<file path="src/rtl/z80_mem_bridge.sv">
// Z80 bus to single-request memory/I/O bridge: one registered request per CPU
// bus cycle, wait-state generation, and a sticky timeout abort.
module z80_mem_bridge #(
  parameter logic [7:0]  IO_PAGE  = 8'h10,
  parameter int unsigned MAX_WAIT = 15
) (
  input  logic        clk,
  input  logic        reset,
  input  logic [15:0] cpu_a,
  input  logic [7:0]  cpu_do,
  input  logic        cpu_mreq_n,
  input  logic        cpu_iorq_n,
  input  logic        cpu_rd_n,
  input  logic        cpu_wr_n,
  input  logic        cpu_m1_n,
  input  logic        cpu_rfsh_n,
  output logic [7:0]  cpu_di,
  output logic        cpu_wait_n,
  output logic        mem_req,
  output logic        mem_we,
  output logic [15:0] mem_addr,
  output logic [7:0]  mem_wdata,
  input  logic [7:0]  mem_rdata,
  input  logic        mem_ack,
  output logic        timeout_err
);

  typedef enum logic [1:0] {
    ST_IDLE = 2'd0,
    ST_REQ  = 2'd1,
    ST_HOLD = 2'd2
  } state_t;

  localparam logic [7:0] WAIT_LIMIT = 8'(MAX_WAIT);

  state_t      state_q, state_d;
  logic        mem_req_q, mem_req_d;
  logic        mem_we_q, mem_we_d;
  logic [15:0] mem_addr_q, mem_addr_d;
  logic [7:0]  mem_wdata_q, mem_wdata_d;
  logic [7:0]  cpu_di_q, cpu_di_d;
  logic        cpu_wait_n_q, cpu_wait_n_d;
  logic        timeout_err_q, timeout_err_d;
  logic [7:0]  wait_cnt_q, wait_cnt_d;

  logic start_mem, start_io;

  // Refresh and interrupt-acknowledge cycles are excluded by the rfsh/m1 terms.
  assign start_mem = ~cpu_mreq_n & cpu_rfsh_n & (~cpu_rd_n | ~cpu_wr_n);
  assign start_io  = ~cpu_iorq_n & cpu_m1_n   & (~cpu_rd_n | ~cpu_wr_n);

  always_comb begin
    state_d       = state_q;
    mem_req_d     = mem_req_q;
    mem_we_d      = mem_we_q;
    mem_addr_d    = mem_addr_q;
    mem_wdata_d   = mem_wdata_q;
    cpu_di_d      = cpu_di_q;
    cpu_wait_n_d  = cpu_wait_n_q;
    timeout_err_d = timeout_err_q;
    wait_cnt_d    = wait_cnt_q;

    unique case (state_q)
      ST_IDLE: begin
        if (start_mem || start_io) begin
          state_d      = ST_REQ;
          mem_req_d    = 1'b1;
          cpu_wait_n_d = 1'b0;
          mem_we_d     = ~cpu_wr_n;
          mem_wdata_d  = cpu_do;
          mem_addr_d   = start_mem ? cpu_a : {IO_PAGE, cpu_a[7:0]};
          wait_cnt_d   = '0;
        end
      end

      ST_REQ: begin
        // An ack on the limit edge wins over the timeout abort.
        if (mem_ack) begin
          state_d      = ST_HOLD;
          mem_req_d    = 1'b0;
          cpu_wait_n_d = 1'b1;
          if (!mem_we_q) cpu_di_d = mem_rdata;
        end else if (wait_cnt_q == WAIT_LIMIT) begin
          state_d       = ST_HOLD;
          mem_req_d     = 1'b0;
          cpu_wait_n_d  = 1'b1;
          timeout_err_d = 1'b1;
          if (!mem_we_q) cpu_di_d = '1;
        end else begin
          wait_cnt_d = wait_cnt_q + 8'd1;
        end
      end

      ST_HOLD: begin
        if (cpu_rd_n && cpu_wr_n) state_d = ST_IDLE;
      end

      default: state_d = ST_IDLE;
    endcase
  end

  always_ff @(posedge clk or posedge reset) begin
    if (reset) begin
      state_q       <= ST_IDLE;
      mem_req_q     <= 1'b0;
      mem_we_q      <= 1'b0;
      mem_addr_q    <= '0;
      mem_wdata_q   <= '0;
      cpu_di_q      <= '0;
      cpu_wait_n_q  <= 1'b1;
      timeout_err_q <= 1'b0;
      wait_cnt_q    <= '0;
    end else begin
      state_q       <= state_d;
      mem_req_q     <= mem_req_d;
      mem_we_q      <= mem_we_d;
      mem_addr_q    <= mem_addr_d;
      mem_wdata_q   <= mem_wdata_d;
      cpu_di_q      <= cpu_di_d;
      cpu_wait_n_q  <= cpu_wait_n_d;
      timeout_err_q <= timeout_err_d;
      wait_cnt_q    <= wait_cnt_d;
    end
  end

  assign cpu_di      = cpu_di_q;
  assign cpu_wait_n  = cpu_wait_n_q;
  assign mem_req     = mem_req_q;
  assign mem_we      = mem_we_q;
  assign mem_addr    = mem_addr_q;
  assign mem_wdata   = mem_wdata_q;
  assign timeout_err = timeout_err_q;

endmodule

</file>
<file path="config.mk">
export PLATFORM = ihp-sg13g2
export DESIGN_NAME = z80_mem_bridge
export DESIGN_NICKNAME = d
export VERILOG_FILES = /design/src/rtl/z80_mem_bridge.sv
export SDC_FILE = /design/constraint.sdc
export NUM_CORES = 1
export LEC_CHECK = 0
export BUFFER_PORTS_ARGS = -buffer_cell sg13g2_buf_1
export CAP_MARGIN = 20
export CORE_UTILIZATION = 45
export DETAILED_ROUTE_END_ITERATION = 8
export HOLD_SLACK_MARGIN = 0.08
export PLACE_DENSITY = 0.81
export SYNTH_ARGS = -nofsm -noshare
export SYNTH_HDL_FRONTEND = slang
export SYNTH_SLANG_ARGS = --single-unit
</file>
<file path="constraint.sdc">
create_clock -name clk -period 1.1 [get_ports clk]
set_clock_uncertainty 0.05 [all_clocks]
set_input_delay 0.165 -clock clk [delete_from_list [all_inputs] [get_ports clk]]
set_output_delay 0.165 -clock clk [all_outputs]
set_load 0.03 [all_outputs]
</file>
* After elaboration in Yosys (flattened, before gate mapping)
Cells that the tools add are included.
** Word-level totals
- Output and inout port bits :: 36
- Input port bits :: 41
- Register bits after elaboration :: 46
** Cells by class
- Multiplexer cells :: 22
- Bitwise operators :: 11
- Eq/ne operators :: 8
- $add $sub $neg :: 1
- Reductions and logical operators :: 11
** Operators with widths (number)
- $mux W8 :: 7
- $mux W16 :: 1
- $pmux W8 S2 :: 1
- $reduce_and A3 Y1 :: 4
- $add A8 B1 Y8 const B :: 1
- $eq A8 B4 Y1 const B :: 1
- $mux W2 :: 4
- $ne A2 B2 Y1 const B :: 4
- $mux W1 :: 6
- $not A1 Y1 :: 6
- $pmux W2 S3 :: 1
- $and A1 B1 Y1 :: 4
- $pmux W1 S2 :: 2
- $reduce_and A4 Y1 :: 1
- $reduce_bool A2 Y1 :: 2
- $ne A3 B3 Y1 const B :: 1
- $eq A2 B1 Y1 const B :: 1
- $eq A2 B2 Y1 const B :: 1
- $logic_not A2 Y1 :: 1
- $reduce_and A2 Y1 :: 1
- $logic_and A1 B1 Y1 :: 1
- $logic_or A1 B1 Y1 :: 1
- $or A1 B1 Y1 :: 1

* Longest topological paths before layout
Gate-level depths: netlist (run 1).
- Depth in word-level cells :: 6
- Mapped depth :: 6

* Worst setup path before layout (run 1)
OpenSTA, ideal clock, no wires.
- Kind :: reg-to-reg
- Start :: reg state_q[0]
- End :: reg mem_addr_q[0] (netlist: mem_addr[0])
- Slack :: 0.128 ns
- Cell stages (with the launch flop) :: 6
- Arrival time :: 0.799 ns
- Data required time :: 0.928 ns
- Path through :: dfrbpq_1 -> or2_1 -> a221oi_1 -> buf_4 -> buf_8 -> mux2_1
** On the way
- Word-level cells in the longest chain between the ends :: 2
** Ends and longest elaborated chain
- start: declaration :: line 36 : state_t state_q, state_d;
- start signal: assignment :: line 114 : state_q <= state_d;
- $logic_not A2 Y1 :: line 63 : unique case (state_q)
- $reduce_and A2 Y1 (no line)
- end signal: assignment :: line 117 : mem_addr_q <= mem_addr_d;
- end: declaration :: line 39 : logic [15:0] mem_addr_q, mem_addr_d;
Every way passes these cells.
A chain may end at the register's enable or synchronous reset.

* Worst setup path in the final report (run 1)
- Start :: reg state_q[1]
- End :: reg mem_addr_q[6] (netlist: mem_addr[6])
The elaborated chain is that of the path after synthesis.

==> reports/metrics.yaml, run 1 <==
sta:
  finalCritPeriodShare_pct: 95.0
  hold_viol_final: 0
  fin_crit_ns: 1.04
  drv_fanout: 0
  finalMaxSlewViolations: 0
  worstMarginPinSlew_ns: 0.275
  setup_violations: 0
  setup-tns-final_ns: 0
  rsz0062_at_grt: "yes"
  maxSlewHeadroom_pct: 89.1
  timing.fmax_mhz: 957
cells_and_area:
  fin_nets: 359
  final_cell_mix: "95 x buf_1, 43 x dfrbpq_1, 30 x dlygate4sd3_1, 24 x inv_1"
  fin_area_um2: 4980
  areaGrowthSynthToFinish_pct: 39.3
  drive_gt1_share_pct: 10.1
  final_common_cell: "buf_1"
  n_antenna_cell: 0
worst_setup_path:
  critPathArrivalTime_ns: 1.10
  end_kind: "flip-flop"
  reg2regPathDepth: 5
  critical_path_class: "flip-flop to flip-flop"
  r2r_end: "mem_addr[6]"
  r2r_setup_slack_ns: 0.06
  critPathLaunchType: "flip-flop"
  crit_path_end: "mem_addr[6]"
  r2r-start: "state_q[1]"
  crit_fanout: 8
  crit_start: "state_q[1]"
  required_ns: 1.15
floorplan:
  die_h_um: 124
  start_util_pct: 46.3
  tapCellCount: 0
  die_w_um: 124
  coreArea_um2: 7720
  io_pins: 77
  die_area_um2: 15400
  row_count: 23
detailed_routing:
  drt_wl_total_mm: 7.54
  wl_per_cell_um: 23.7
  avgViaCountPerCell: 5.14
  drc: 0
  first_pass_iters: 4
  vias: 1633
  drtAntennaViolNets: 0
  drt-initial-drc-count: 61
cts:
  htreeDepth: 3
  cts_buffer_depth: 2
  clk_latency_ns: 0.23
  cts_tree: "built"
  cts-root-buf: "buf_4"
  cts.sinks: 46
  path_clk_slew_ns: 0.05
  cts_buffers: 9
logic_synthesis:
  yosysWarnings: 1
  syn-num-nets: 217
  ys_types: 28
  yosys.area.top_type: "dfrbpq_1"
  syn-instance-count: 176
  syn_avg_cell_area_um2: 20.3
  synth_seq_cells: 46
  syn_area_um2: 3570
  yosysSeqAreaShare_pct: 63.0
  synthTopCellsByArea: "dfrbpq_1 63%, mux2_1 8.6%, inv_1 3.5%, nor2_1 3.5%, a21oi_1 3.0%"
  synth_top_area_share_pct: 63.0
min_path:
  holdCritPathClass: "input pin to flip-flop"
global_route:
  antenna_found_initial: 0
  grt_pass1_vias: 1739
  grt_overflow_total: 0
  grt_start_max_net_pins: 9
  grtUsageTotal_pct: 6.86
  grt_pass1_wl_mm: 11.7
outcome:
  outcome: "completed"
placed_design:
  place_area_um2: 4260
  dp_hpwl_mm: 5.40
  gp_congestion: 0.526
  port_buffers: 76
power_and_ir_drop:
  power.density_nw_per_um2: 1170
  power_leakage_uw: 0.205
  irDropWorstVdd_mv: 9.03
job:
  max_cap_viol_count: 0
per-stage QoR:
step,hold WS (ns),utilization (%),instances,setup WS (ns),power (uW)
after global routing,0.0823,64.5,318,-0.0112,6130
after floorplan,0.211,-,176,0.128,4520
final,0.0967,64.5,318,0.0554,5830
after CTS,0.0826,63.4,310,0.0166,5800
after detailed placement,0.228,55.2,269,0.000819,5090
after global placement,0.223,55.2,269,-0.00690,5050
synth_stat cells, drive strengths merged:
master	count
a21oi	12
nand3	2
nor3	6
buf	6
or2	2
a21o	3
a221oi	1
inv	23
dfrbpq	46
nor4	4
nand2	10
nand2b	7
nor2	18
xnor2	3
mux2	17
nand4	1
and3	1
and2	2
and4	2
o21ai	9
nor2b	1
cell type report:
type	instances	area, um2
Fill cell	388	2740
Sequential cell	46	2260
Timing Repair Buffer	137	1330
Multi-Input combinational cell	101	1120
Clock buffer	9	131
Inverter	23	127
Clock inverter	2	10.9
cell families after synthesis:
family                    count (synthesis)  synth area share (%)
AOI/OAI and AO/OA                        25                  6.80
muxes                                    17                  8.63
and+or+nand+nor                          56                  14.2
buffers and inverters                    29                  6.09
DFF                                      46                  63.0
xor gates and xnor gates                  3                  1.22
routing by layer:
metal | track usage (%) | vias up | wire [um]
Metal1 | - | 897 | -
Metal2 | 18.7 | 711 | 4400
Metal3 | 9.86 | 25 | 2980
Metal4 | 0.0915 | 0 | 163
Metal5 | 0 | - | 0
how the worst min path moves through the flow:
stage	slack (ns)	startpoint	end	depth (start not counted)
floorplan	0.21	cpu_a[10]	mem_addr[10]	2
global placement	0.22	cpu_di[5]	cpu_di[5]	2
detailed placement	0.23	cpu_di[0]	cpu_di[0]	2
CTS	0.08	mem_rdata[6]	cpu_di[6]	3
global route	0.08	cpu_a[6]	mem_addr[6]	2
finish	0.1	cpu_a[6]	mem_addr[6]	2
registers in the layout, summed over array words and instances (netlist names):
name,flops
mem_wdata,8
mem_we,1
mem_addr,16
wait_cnt_q,8
state_q,2
cpu_wait_n,1
cpu_di,8
timeout_err,1
mem_req,1
worst max-delay path, cell delays in order (launching register included):
cell and delay [ns]:
dfrbpq_2 0.20, or2_1 0.12, a221oi_1 0.14, buf_2 0.16
buf_8 0.10, mux2_1 0.16
power by group:
part	internal [uW]	switching (uW)
registers	3160	220
clock network	306	349
logic	694	1100
total	4160	1670
what timing repair did:
action | 4_1_cts | 5_1_grt
hold buffers | 30 | 0
setup buffers | 0 | 8
resized for setup | 0 | 8
setup endpoints to repair | 0 | 29
endpoints found under the hold margin | 30 | 0
No activity file was read; power rests on OpenSTA's default activity.
==> run 2, diff against run 1 <==
BUFFER_PORTS_ARGS = -buffer_cell sg13g2_buf_4   (was -buffer_cell sg13g2_buf_1)
==> reports/metrics.yaml, run 2 (synthesis results as in run 1) <==
sta:
  drv_fanout: 0  # unchanged
  setup_violations: 0  # unchanged
  finalMaxSlewViolations: 0  # unchanged
  finalCritPeriodShare_pct: 96.2  # +1.3 points
  timing.fmax_mhz: 945  # -1.3%
  hold_viol_final: 0  # unchanged
  maxSlewHeadroom_pct: 89.2  # +0.16 points
  fin_crit_ns: 1.06  # +0.0140 ns
  worstMarginPinSlew_ns: 0.270  # -0.00407 ns
cells_and_area:
  n_antenna_cell: 0  # unchanged
  largest_register_ffs: 16  # unchanged
  fin_area_um2: 5520  # +11%
  drive_gt1_share_pct: 33.2  # +23 points
  fin_nets: 357  # -0.56%
  areaGrowthSynthToFinish_pct: 54.3
  final_cell_mix: "87 x buf_4, 43 x dfrbpq_1, 32 x dlygate4sd3_1, 24 x inv_1"
  nFillCells: 344  # -11%
  final_common_cell: "buf_4"
cts:
  cts-root-buf: "buf_4"
  htreeDepth: 3  # unchanged
  cts_buffers: 9  # unchanged
  cts.sinks: 46  # unchanged
  cts_buffer_depth: 2  # unchanged
  clk_latency_ns: 0.23  # about the same
  path_clk_slew_ns: 0.04  # about the same
  cts_tree: "built"
min_path:
  min_from: "cpu_wr_n"
  holdCritPathClass: "input pin to flip-flop"
  holdPathEnd: "mem_we"
  hold_path_depth: 3  # +1
power_and_ir_drop:
  finalPower_uw: 6250  # +7.2%
  power.density_nw_per_um2: 1130  # -3.2%
  power_leakage_uw: 0.190  # -7.2%
  irDropWorstVdd_mv: 10.8  # +19%
worst_setup_path:
  path_cells: "buf_2 -> and4_1 -> a21o_1 -> nand3_1 -> buf_4 -> a21oi_1"
  cp_slowest_cell: "dfrbpq_1"
  slowest_delay_ns: 0.19  # about the same
  reg2regPathDepth: 6  # +1
  crit_fanout: 8  # unchanged
  crit_cells: 6  # +1
  r2r-start: "wait_cnt_q[1]"
  end_kind: "flip-flop"
  crit_family: "simple AND/OR/NAND/NOR gates"
  critPathArrivalTime_ns: 1.11  # about the same
  cp_num_buf_inv: 2  # unchanged
  r2r_setup_slack_ns: 0.04  # about the same
  required_ns: 1.15  # about the same
  critPathLaunchType: "flip-flop"
  r2r_end: "cpu_di[5]"
  critical_path_class: "flip-flop to flip-flop"
floorplan:
  coreArea_um2: 7720  # unchanged
  row_count: 23  # unchanged
  io_pins: 77  # unchanged
  start_util_pct: 46.3  # unchanged
  tapCellCount: 0  # unchanged
  die_h_um: 124  # unchanged
  die_area_um2: 15400  # unchanged
  die_w_um: 124  # unchanged
global_route:
  grt_pass1_wl_mm: 11.5  # -1.8%
  grt_start_max_net_pins: 9  # unchanged
  grt_pass1_vias: 1721  # -1.0%
  grt_overflow_total: 0  # unchanged
  grtUsageTotal_pct: 6.77  # -0.092 points
  antenna_found_initial: 0  # unchanged
detailed_routing:
  drt_wl_total_mm: 7.63  # +1.2%
  drtAntennaViolNets: 0  # unchanged
  vias: 1677  # +2.7%
  wl_metal2_mm: 4.35  # -1.0%
  drc: 0  # unchanged
  first_pass_iters: 4  # unchanged
  wl_metal4_um: 328  # +100%
  wl_metal3_mm: 2.95  # -1.1%
  drt-initial-drc-count: 57  # -6.6%
  top_layer: "Metal4"
  wl_per_cell_um: 24.1  # +1.8%
  avgViaCountPerCell: 5.31  # +3.3%
placed_design:
  gp_congestion: 0.518  # -1.5%
  port_buffers: 76  # unchanged
  place_area_um2: 4810  # +13%
  dp_hpwl_mm: 5.79  # +7.3%
job:
  max_cap_viol_count: 0  # unchanged
outcome:
  outcome: "completed"
==> run 2: worst max-delay path by stage <==
stage,start,end,slack [ns]
floorplan,state_q[0],mem_addr[0],0.13
global placement,wait_cnt_q[2],wait_cnt_q[4],0.01
detailed placement,wait_cnt_q[2],wait_cnt_q[7],0.03
CTS,wait_cnt_q[3],wait_cnt_q[7],0.02
global route,wait_cnt_q[3],wait_cnt_q[4],-0.04
finish,wait_cnt_q[1],cpu_di[5],0.04
==> run 2: per-stage QoR <==
stage,hold WS (ns),std cells,setup WS [ns],setup TNS (ns),utilization [%]
final,0.102,316,0.0414,0,71.4
after global routing,0.0896,316,-0.0394,-0.0689,71.4
after CTS,0.0901,311,0.0171,0,70.5
after detailed placement,0.232,270,0.0305,0,62.3
after global placement,0.227,270,0.0128,0,62.3
after floorplan,0.211,176,0.128,0,-
==> run 2: layer usage <==
layer / up-vias / GRT usage, %
Metal1: 898 / -
Metal2: 734 / 18.6
Metal3: 45 / 9.22
Metal4: 0 / 0.549
Metal5: - / 0
==> run 2: area by class of cell <==
class | count | area (um2) | share of cell area, %
inverter | 23 | 127 | 2.30
sequential | 46 | 2260 | 41.0
timing repair buffer | 135 | 1880 | 34.1
clock buffer | 9 | 131 | 2.37
multi-input combinational | 101 | 1110 | 20.1
clock inverter | 2 | 10.9 | 0.197
==> run 2: worst register-to-register path, stage delays in order (launching register included) <==
cell and delay (ns):
dfrbpq_1 0.19, buf_2 0.09, and4_1 0.16, a21o_1 0.13, nand3_1 0.10, buf_4 0.11
a21oi_1 0.09
==> run 2: timing repair <==
action | CTS | global route
gates resized for setup | 0 | 5
endpoints found under the hold margin | 30 | 2
endpoints found under the setup margin | 0 | 13
hold buffers | 30 | 2
setup buffers | 0 | 3
==> run 2: where the power goes <==
| group | total, uW | internal, uW | switching [uW] |
|---|---|---|---|
| registers | 3390 | 3160 | 237 |
| clock network | 652 | 306 | 346 |
| logic | 2210 | 1100 | 1110 |
==> run 3, diff against run 2 <==
ABC_AREA = 1   (was default)
GPL_ROUTABILITY_DRIVEN = 0   (was default)
SETUP_SLACK_MARGIN = 0.5   (was default)
==> reports/metrics.yaml, run 3 <==
logic_synthesis:
  yosysWarnings: 1  # unchanged
  yosys.area.top_type: "dfrbpq_1"
  syn-num-nets: 245  # +13%
  synthTopCellsByCount: "52 x nand2_1, 46 x dfrbpq_1, 25 x inv_1, 16 x mux2_1, 15 x o21ai_1"
  synth-xor-area-share_pct: 0  # -1.2 points
  synthSimpleGateAreaFrac_pct: 19.8  # +5.6 points
  synth_compound_area_share_pct: 6.16  # -0.65 points
  ys_types: 18  # -36%
  synthMuxAreaShare_pct: 7.88  # -0.75 points
  synthFlopType: "dfrbpq_1"
  synthTopCellsByArea: "dfrbpq_1 61%, nand2_1 10%, mux2_1 7.9%, inv_1 3.7%, o21ai_1 3.7%"
  syn-instance-count: 204  # +16%
  synth_most_common_cell: "nand2_1"
  yosysSeqAreaShare_pct: 61.2  # -1.9 points
  syn_area_um2: 3680  # +3.0%
  syn_avg_cell_area_um2: 18.1  # -11%
  synth_top_area_share_pct: 61.2  # -1.9 points
  synth_seq_cells: 46  # unchanged
  synth_comb_area_leader: "simple AND/OR/NAND/NOR gates"
cts:
  cts_buffer_depth: 2  # unchanged
  cts_tree: "built"
  clk_latency_ns: 0.23  # about the same
  htreeDepth: 3  # unchanged
  cts_buffers: 9  # unchanged
  cts.sinks: 46  # unchanged
  path_clk_slew_ns: 0.05  # about the same
  cts-root-buf: "buf_4"
global_route:
  metal3_usage_pct: 11.4  # +2.1 points
  grt_pass1_vias: 2011  # +17%
  grt_start_max_net_pins: 9  # unchanged
  metal4_usage_pct: 0.485  # -0.064 points
  grtUsagemetal2_pct: 25.1  # +6.5 points
  grt_overflow_total: 0  # unchanged
  grt.busiest_layer: "Metal2"
  grtUsageTotal_pct: 8.77  # +2.0 points
  antenna_found_initial: 0  # unchanged
  grt_pass1_wl_mm: 14.8  # +29%
detailed_routing:
  drtAntennaViolNets: 0  # unchanged
  wl_per_cell_um: 31.0  # +28%
  drt-initial-drc-count: 190  # +230%
  vias: 2215  # +32%
  first_pass_iters: 4  # unchanged
  drt_wl_total_mm: 11.9  # +56%
  drc: 0  # unchanged
  avgViaCountPerCell: 5.78  # +9.0%
sta:
  setup_violations: 8  # +8
  hold_viol_final: 0  # unchanged
  worstMarginPinSlew_ns: 0.265  # -0.00588 ns
  finalMaxSlewViolations: 0  # unchanged
  maxSlewHeadroom_pct: 89.4  # +0.23 points
  whs_ns: 0.0665  # -0.0359 ns
  fin_crit_ns: 1.16  # +0.105 ns
  drv_fanout: 0  # unchanged
  finalWorstSetupSlack_ns: -0.0637  # -0.105 ns
  rsz0062_at_grt: "yes"
  timing.fmax_mhz: 859  # -9.0%
  finalCritPeriodShare_pct: 106  # +9.6 points
worst_setup_path:
  critPathArrivalTime_ns: 1.21  # +0.10 ns
  end_kind: "flip-flop"
  critical_path_class: "flip-flop to flip-flop"
  critPathLaunchType: "flip-flop"
  slowest_delay_ns: 0.19  # about the same
  cp_slowest_cell: "dfrbpq_2"
  required_ns: 1.15  # about the same
  crit_fanout: 2  # -6
  path_common_cell: "buf_1"
  path_cells: "inv_2 -> nand2_2 -> nor2_2 -> buf_1 -> buf_1 -> buf_1 -> buf_1 -> buf_1 -> nand3_1 -> nand2b_1"
power_and_ir_drop:
  finalPower_uw: 7990  # +28%
  power.density_nw_per_um2: 1280  # +13%
  power_leakage_uw: 0.176  # -7.3%
  irDropWorstVdd_mv: 8.54  # -21%
min_path:
  holdCritPathClass: "input pin to flip-flop"
cells_and_area:
  nFillCells: 247  # -28%
  final_common_cell: "buf_1"
  drive_gt1_share_pct: 51.4  # +18 points
  largest_register_ffs: 16  # unchanged
  n_antenna_cell: 0  # unchanged
  final_cells: 383  # +21%
  areaGrowthSynthToFinish_pct: 70.0
  final_cell_mix: "81 x buf_1, 50 x buf_4, 45 x dfrbpq_2, 42 x buf_8, 33 x nand2_2"
  fin_nets: 421  # +18%
placed_design:
  port_buffers: 76  # unchanged
  place_ws_ns: 0.0486  # +0.0180 ns
  dp_hpwl_mm: 5.95  # +2.6%
  dp.cells: 293  # +8.5%
outcome:
  outcome: "finished with violations"
  failed_checks: "negative setup slack"
floorplan:
  start_util_pct: 47.2  # +0.90 points
  io_pins: 77  # unchanged
  row_count: 23  # unchanged
  tapCellCount: 0  # unchanged
  die_h_um: 125  # +1.1%
  coreArea_um2: 7800  # +1.1%
  die_w_um: 125  # +1.1%
  die_area_um2: 15700  # +2.2%
job:
  max_cap_viol_count: 0  # unchanged
-- run 3: metrics by stage --
| step | instance area [um2] | utilization [%] | setup TNS (ns) |
|---|---|---|---|
| 5_1_grt | 6260 | 80.2 | -1.46 |
| 4_1_cts | 5810 | 74.5 | 0 |
| 3_3_place_gp | 4950 | 63.4 | 0 |
| 3_5_place_dp | 4950 | 63.4 | 0 |
| 2_1_floorplan | 3760 | - | 0 |
| 6_report | 6260 | 80.2 | -0.137 |
-- run 3: timing repair --
action                                  in CTS  in global routing
pin swaps                                   12                 16
endpoints found under the setup margin      82                 82
setup buffers                               41                 35
resized for setup                           83                 35
hold endpoints to repair                    21                 22
-- run 3: path summary, 6_finish.rpt --
check / from / to / slack [ns] / cells after the start
setup / recovery: wait_cnt_q[6] / timeout_err / -0.06 / 10
hold / removal: cpu_a[8] / mem_addr[8] / 0.07 / 3
setup reg to reg: wait_cnt_q[6] / timeout_err / -0.06 / 10
hold reg to reg: wait_cnt_q[5] / wait_cnt_q[5] / 0.26 / 2
max in group asynchronous: reset / cpu_di[5] / 0.54 / 4
min in group asynchronous: reset / mem_req / 0.10 / 2
-- run 3: report_power, final --
part,internal (uW),switching [uW]
Clock,338,406
Sequential,3320,389
Combinational,1960,1570
Total,5630,2360
-- run 3: kinds of logic after synthesis --
logic type      after synthesis
compound gates               24
flops                        46
mux                          16
simple gates                 88
buf+inv                      30
-- run 3: metal layers --
| layer | up-vias | wire length [um] |
|---|---|---|
| Metal2 | 1040 | 6200 |
| Metal1 | 1037 | - |
| Metal4 | 0 | 1070 |
| Metal5 | - | 0 |
| Metal3 | 138 | 4600 |
-- run 3: critical path: cells and delay by family (launching register included) --
kind                   cells  cell delay, ns
buffers and inverters      6            0.46
flip-flops                 1            0.19
AND/OR/NAND/NOR            4            0.34
-- run 3: area by class of cell --
type / instances / area, um2 / share of cell area, %
repair buffers: 169 / 2220 / 35.5
clock buffers: 12 / 152 / 2.43
multi-input cells: 128 / 1360 / 21.7
inverters: 26 / 180 / 2.87
flip-flops and latches: 46 / 2340 / 37.3
clock inverters: 2 / 10.9 / 0.174
